## config.mk

```make
export PLATFORM = asap7
export DESIGN_NAME = npc_exec_unit
export DESIGN_NICKNAME = d
export VERILOG_FILES = /design/src/rtl/npc_pkg.sv /design/src/rtl/npc_regfile.sv /design/src/rtl/npc_exec_unit.sv
export SDC_FILE = /design/constraint.sdc
export NUM_CORES = 2
export LEC_CHECK = 0
export BUFFER_PORTS_ARGS = -buffer_cell BUFx2_ASAP7_75t_R
export CORE_MARGIN = 2
export CORE_UTILIZATION = 60
export CORNER = BC
export CTS_BUF_LIST = BUFx2_ASAP7_75t_R BUFx4_ASAP7_75t_R BUFx8_ASAP7_75t_R
export DETAILED_ROUTE_END_ITERATION = 8
export PLACE_DENSITY_LB_ADDON = 0.05
export SKIP_CTS_REPAIR_TIMING = 1
export SLEW_MARGIN = 20
export SYNTH_ARGS = -nofsm -noshare
export SYNTH_HDL_FRONTEND = slang
export SYNTH_SLANG_ARGS = --single-unit
export TNS_END_PERCENT = 50
```

## constraint.sdc

```tcl
# times in ps, capacitances in fF
create_clock -name clk -period 1590 [get_ports clk]
set_input_delay 318 -clock clk [delete_from_list [all_inputs] [get_ports clk]]
set_output_delay 318 -clock clk [all_outputs]
set_load 0.5 [all_outputs]
```

## src/rtl/npc_pkg.sv

```systemverilog
// npc_pkg: shared widths, ALU one-hot bit indices and register index type for the NPC core
package npc_pkg;
   localparam int XLEN   = 32;
   localparam int NREG   = 32;
   localparam int RIDX_W = $clog2(NREG);
   localparam int ALU_AUIPC = 0;
   localparam int ALU_LUI   = 1;
   localparam int ALU_JAL   = 2;
   localparam int ALU_JALR  = 3;
   localparam int ALU_ADDI  = 4;
   localparam int ALU_ADD   = 5;
   localparam int ALU_LW    = 6;
   localparam int ALU_LBU   = 7;
   typedef logic [RIDX_W-1:0] reg_idx_t;
endpackage

```

## src/rtl/npc_regfile.sv

```systemverilog
// npc_regfile: 2-read/1-write integer register file with async active-low clear and hardwired x0.
// Ports: clk, reset (async, active-low), rs1_i/rs2_i read addresses with combinational
// rdata1_o/rdata2_o, rd_i/wen_i/wdata_i write port committed on the rising clk edge.
module npc_regfile
   import npc_pkg::*;
(
   input  logic            clk,
   input  logic            reset,
   input  reg_idx_t        rs1_i,
   input  reg_idx_t        rs2_i,
   input  reg_idx_t        rd_i,
   input  logic            wen_i,
   input  logic [XLEN-1:0] wdata_i,
   output logic [XLEN-1:0] rdata1_o,
   output logic [XLEN-1:0] rdata2_o
);
   logic [XLEN-1:0] regs_q [NREG];
   always_ff @(posedge clk or negedge reset)
      if (!reset)
         for (int i = 0; i < NREG; i++) regs_q[i] <= '0;
      else if (wen_i && rd_i != '0)
         regs_q[rd_i] <= wdata_i;
   assign rdata1_o = (rs1_i == '0) ? '0 : regs_q[rs1_i];
   assign rdata2_o = (rs2_i == '0) ? '0 : regs_q[rs2_i];
endmodule

```

## src/rtl/npc_exec_unit.sv

```systemverilog
// npc_exec_unit: execute/writeback datapath (register file, AND-OR result ALU, funct3 one-hot decode).
// Ports: clk, reset (async, active-low); funct3 -> hot_funct3; rs1/rs2 -> src1/src2;
// rd/wen write back result; imm, pc, rdata and one-hot alu_op select the result.
module npc_exec_unit
   import npc_pkg::*;
(
   input  logic            clk,
   input  logic            reset,
   input  logic [2:0]      funct3,
   output logic [7:0]      hot_funct3,
   input  reg_idx_t        rs1,
   input  reg_idx_t        rs2,
   input  reg_idx_t        rd,
   input  logic            wen,
   input  logic [XLEN-1:0] imm,
   input  logic [XLEN-1:0] pc,
   input  logic [XLEN-1:0] rdata,
   input  logic [7:0]      alu_op,
   output logic [XLEN-1:0] src1,
   output logic [XLEN-1:0] src2,
   output logic [XLEN-1:0] result
);
   logic [XLEN-1:0] pc_imm, link, s1_imm, s1_s2;
   npc_regfile u_regfile (
      .clk      (clk),
      .reset    (reset),
      .rs1_i    (rs1),
      .rs2_i    (rs2),
      .rd_i     (rd),
      .wen_i    (wen),
      .wdata_i  (result),
      .rdata1_o (src1),
      .rdata2_o (src2)
   );
   assign hot_funct3 = 8'd1 << funct3;
   assign pc_imm = pc + imm;
   assign link   = pc + XLEN'(4);
   assign s1_imm = src1 + imm;
   assign s1_s2  = src1 + src2;
   // One-hot AND-OR mux: an all-zero select yields zero, several bits OR their terms.
   always_comb
      result = ({XLEN{alu_op[ALU_AUIPC]}}                    & pc_imm)
             | ({XLEN{alu_op[ALU_LUI]}}                      & imm)
             | ({XLEN{alu_op[ALU_JAL] | alu_op[ALU_JALR]}}   & link)
             | ({XLEN{alu_op[ALU_ADDI]}}                     & s1_imm)
             | ({XLEN{alu_op[ALU_ADD]}}                      & s1_s2)
             | ({XLEN{alu_op[ALU_LW] | alu_op[ALU_LBU]}}     & rdata);
endmodule

```

# --- After elaboration in Yosys (flattened, before gate mapping) ---
# Cells that the tools add are included.
# Widths: inputs -> output; s select.
totals:
  out_inout_bits: 104
  ff_bits: 1024
classes:
  mux: 11
  add_sub_neg: 4
  reduce_logical: 5
  n_shift: 1
  bitwise_logic: 16
  order_cmp: 4
ops:
  columns: ["cell", "count"]
  rows:
  - ["$bwmux 1024", 1]
  - ["$bmux 32 s5", 2]
  - ["$mux 32", 7]
  - ["$and 32x32->32", 6]
  - ["$demux 32 s5", 1]
  - ["$or 32x32->32", 5]
  - ["$add 32x32->32", 3]
  - ["$add 32x3->32 const B", 1]
  - ["$ge 6x6->1 const B", 3]
  - ["$not 5->6", 3]
  - ["$logic_not 5->1", 2]
  - ["$shl 1x3->8 const A", 1]
  - ["$lt 6x1->1 const B", 1]
  - ["$reduce_bool 5->1", 1]
  - ["$logic_and 1x1->1", 2]
  - ["$or 1x1->1", 2]

# --- Logic depth before layout (Yosys ltp) ---
logic_depth:
  word_depth: 11
  ltp_mapped: 21
  ltp_nobuf: 16

# --- By module ---
# Synthesis repeated with hierarchy kept, for this count alone.
unflattened:
  hier_cells: 8232
  hier_area_um2: 1050.766
modules_own_cells:
  columns: ["mod", "area_each_um2", "cells_each", "n_inst"]
  rows:
  - ["npc_regfile", 924.824, 7133, 1]
  - ["npc_exec_unit", 125.942, 1099, 1]

# --- Least setup slack after synthesis ---
# OpenSTA, ideal clock, no wires.
synth_timing:
  kind: "input to output"
  start: "input rs1[0]"
  end: "output result[20]"
  arrival_time_ps: 697.4
  slack_ps: 574.6
  t_required_ps: 1272.0
  cell_stages: 20
  cell_sequence: "BUFx6f > INVx3 > BUFx3 > BUFx2 > BUFx2 > AO21x1 > AOI221x1 > AO221x1 > AND2x4 > AND2x2 > FAx1 > INVx1 > MAJx2 > AOI21x1 > OA211x2 > OAI21x1 > AO21x1 > XOR2x2 > AO221x1 > BUFx2"
synth_via:
  elab_chain_len: 10
  word_cells_on_any_way: 13
synth_rtl:
  columns: ["element", "line_no", "rtl"]
  rows:
  - ["start, declared", "npc_exec_unit.sv:11", "input reg_idx_t rs1,"]
  - ["$not 5->6 (not written as such)", "npc_regfile.sv:23", "assign rdata1_o = (rs1_i == '0) ? '0 : regs_q[rs1_i];"]
  - ["$bmux 32 s5", "npc_regfile.sv:23", null]
  - ["$mux 32 (not written as such) (2 in series)", "npc_regfile.sv:23", null]
  - ["$mux 32 *", "npc_regfile.sv:23", null]
  - ["net src1[0]", "npc_exec_unit.sv:19", "output logic [XLEN-1:0] src1,"]
  - ["$add 32x32->32", "npc_exec_unit.sv:38", "assign s1_imm = src1 + imm;"]
  - ["$and 32x32->32", "npc_exec_unit.sv:45", "| ({XLEN{alu_op[ALU_ADDI]}} & s1_imm)"]
  - ["$or 32x32->32", "npc_exec_unit.sv:45", null]
  - ["$or 32x32->32 *", "npc_exec_unit.sv:46", "| ({XLEN{alu_op[ALU_ADD]}} & s1_s2)"]
  - ["$or 32x32->32 *", "npc_exec_unit.sv:47", "| ({XLEN{alu_op[ALU_LW] | alu_op[ALU_LBU]}} & rdata);"]
  - ["end, declared", "npc_exec_unit.sv:21", "output logic [XLEN-1:0] result"]
# The timed path passes the listed nets; every way through them passes the cells marked *. The select of a mux whose other input is x is not followed.

# --- Worst setup path after layout ---
layout_timing:
  start: "input rs1[0]"
  end: "output result[28]"
layout_via:
  elab_chain_len: 10
  word_cells_on_any_way: 13
layout_rtl:
  columns: ["element", "line_no"]
  rows:
  - ["$not 5->6 (not written as such)", "npc_regfile.sv:23"]
  - ["$bmux 32 s5", "npc_regfile.sv:23"]
  - ["$mux 32 (not written as such) (2 in series)", "npc_regfile.sv:23"]
  - ["$mux 32 *", "npc_regfile.sv:23"]
  - ["$add 32x32->32", "npc_exec_unit.sv:38"]
  - ["$and 32x32->32", "npc_exec_unit.sv:45"]
  - ["$or 32x32->32", "npc_exec_unit.sv:45"]
  - ["$or 32x32->32 *", "npc_exec_unit.sv:46"]
  - ["$or 32x32->32 *", "npc_exec_unit.sv:47"]
# Mark *: on every way between the ends. The rest lies on a longest branch, timed or not. The select of a mux whose other input is x is not followed.

==> results.cfg <==
[min_path]
min_to = u_regfile.regs_q[416]
hold_depth = 1
hold_class = register to register
min_from = u_regfile.regs_q[416]

[global_routing]
grt_max_degree = 124
grt_pass1_vias = 75900
grt_pass1_wl_um = 52400
grtUsageTotal_pct = 20.0
grt_overflow_total = 0

[floorplan]
start_util_pct = 60.7
die_w_um = 46.8
pin_count = 229
std_cell_rows = 157
core_area_sq_um = 1810
die_area_sq_um = 2190
fp.dieH_um = 46.8

[logic_synthesis]
ys_warn_count = 1
synth_compound_area_share_pct = 33.5
netlist_area_sq_um = 1100
synth.most_common_cell = NAND2x1
synth_cells = 8420
synthFlopType = DFFASRHQNx1
synth_area_leaders = DFFASRHQNx1 (34%), NAND2x1 (11%), OA21x2 (10%)
async_flop_share_pct = 100
avgSynthCellArea_sq_um = 0.130
netlist_top_cells_count = NAND2x1 (1320), OA21x2 (1073), DFFASRHQNx1 (992)
synthSimpleGateAreaFrac_pct = 20.0
synth_adder_area_share_pct = 0.767
synth_top_cell_by_area = DFFASRHQNx1
synth_cell_types = 53
yosysSeqAreaShare_pct = 34.3
synth_comb_area_leader = compound AO/OA/AOI/OAI gates
synth_top_area_share_pct = 34.3
synthXorXnorAreaFrac_pct = 3.03
ys_ff_latch = 992

[cts]
cts_tree = built
cts.htree.levels = 3
clk_pin_slew_worst_paths_ps = 13
cts-root-buf = BUFx8
cts.sinks = 992
clockBufferDepth = 3
insertion_delay_ps = 87
cts_buffers = 117

[drt]
ant_nets = 0
drc = 0
wl_per_cell_um = 4.02
drt_iter0_drc = 3122
drt-vias-per-instance = 9.68
wl_um = 38400
firstDrtPassIters = 5
vias = 92300

[final_layout]
reg.largest.list = u_regfile.regs_q: 992 flops
regMostFlops = u_regfile.regs_q
final_core_util_pct = 63.6
fin_nets = 9187
area_growth_pct = 4.86
final_area_sq_um = 1150
drive_above_1_share_pct = 36.4
diodes = 0
largest_reg_flops = 992

[worst_setup_path]
r2r_setup_slack_ps = 1052
arrival_ps = 1060
worstPathMaxFanout = 92
crit_type = input port to primary output
rr_startpoint = u_regfile.regs_q[465]
critPathCaptureType = primary output
cp-start-kind = input port
reg2reg_depth = 13
r2r_end = u_regfile.regs_q[695]
cp_data_required_time_ps = 1272

[power]
power.total_mw = 3.31
switching_share_pct = 34.4
p_clk_share_pct = 24.3
p_int_mw = 2.17
ir_worst_vdd_mv = 1.33
power_density_nw_per_um2 = 2880
switchingPower_mw = 1.14
share_comb_of_total_power_pct = 38.7
pwr-share-seq_pct = 37.1
p_leak_nw = 648

[timing]
period_share_pct = 86.6
worst_pin_slew_ps = 386
drv_slew = 39
setup_viol = 0
rsz0062_at_grt = false
timing.slew.headroom_pct = -20.5
fmax_mhz = 726
min_period_ps = 1378
worst_hold_slack_ps = 45.9
final-hold-violation-count = 0
tns_ps = 0
finClkSkew_ps = 9.26

[outcome]
outcome = finished, violations left
violations = slew limit

[place]
port_buffers = 228
hpwl_um = 23700
dpl_cell_area_sq_um = 1120
routabilityCongestion = 0.674

[run]
drv_cap = 0
metal layers:
metal  wire [um]  global-route usage [%]  up-vias
M3         17700                    38.8    10600
M6           131                   0.315       23
M5          1680                    5.25       80
M1             -                       -    29500
M4          8190                    10.6     1192
M2         10600                    43.5    50900
M7            62                   0.251        -
final cells by class:
type | count | area (sq um)
Clock buffer | 185 | 27.9
Fill cell | 9972 | 658
Clock inverter | 17 | 1.71
Tap cell | 393 | 11.5
Inverter | 626 | 27.7
Sequential cell | 992 | 376
Timing Repair Buffer | 374 | 32.7
Tie cell | 992 | 43.4
Multi-Input combinational cell | 5957 | 630
power groups by stage:
stage	Clock, mW	Combinational, mW	Sequential, mW
2_1_floorplan	0	1.09	1.23
3_5_place_dp	0	1.25	1.24
6_report	0.804	1.28	1.23
4_1_cts	0.795	1.25	1.22
5_1_grt	0.827	1.31	1.23
3_3_place_gp	0	1.24	1.24
cell usage in the layout (no fill, tap or decap), types with 10 or more instances in the layout:
cell type / n
MAJx2: 61
BUFx8: 144
NAND2x1: 1310
AND4x1: 44
NAND2x2: 10
OA221x2: 20
OR2x2: 111
AO222x2: 44
AND3x1: 121
AO221x1: 140
INVx2: 23
OA22x2: 54
OR3x1: 184
AO32x1: 30
AOI211x1: 68
OA21x2: 1073
AOI21x1: 45
AO211x2: 17
TIEHIx1: 992
BUFx6f: 26
INVx1: 610
AOI22x1: 36
AND2x2: 460
DFFASRHQNx1: 992
AO21x1: 868
AO31x2: 17
NOR2x1: 115
BUFx3: 117
AO22x1: 17
BUFx2: 266
OAI22x1: 12
OR4x1: 57
OA211x2: 559
XOR2x2: 115
AOI221x1: 56
XNOR2x2: 90
OAI21x1: 78
OA31x2: 73
cells by family (layout without fill, tap and decap cells):
group | Yosys count | in the layout
compound gates | 3219 | 3219
simple gates | 2468 | 2468
buf+inv | 1470 | 1202
flops | 992 | 992
xor+xnor | 207 | 207
fa+ha+maj | 63 | 63
other cells | 1 | 992
stage by stage:
step | setup WS, ps | instances
3_3_place_gp | 286 | 9328
6_report | 212 | 9536
3_5_place_dp | 287 | 9328
2_1_floorplan | 575 | 9411
5_1_grt | 230 | 9536
4_1_cts | 285 | 9530
how the worst max path moves through the flow:
stage           start         end  slack, ps
2_1_floorplan  rs1[0]  result[20]        575
3_3_place_gp   rs1[1]  result[23]        286
3_5_place_dp   rs1[1]  result[23]        287
4_1_cts        rs1[1]  result[23]        285
5_1_grt        rs1[0]  result[28]        230
6_report       rs1[0]  result[28]        212
critical path, cell delays in order:
cell and delay [ps]:
BUFx8 22, INVx5 45, BUFx16f 39, BUFx6f 41, OA211x2 63, OR3x1 21, AO32x1 23, OR3x1 48
XOR2x2 42, AND2x2 19, AND2x2 16, AND2x2 16, OA211x2 23, NOR3x1 65, OR4x1 61, BUFx2 20
No activity file was read; power rests on OpenSTA's default activity.
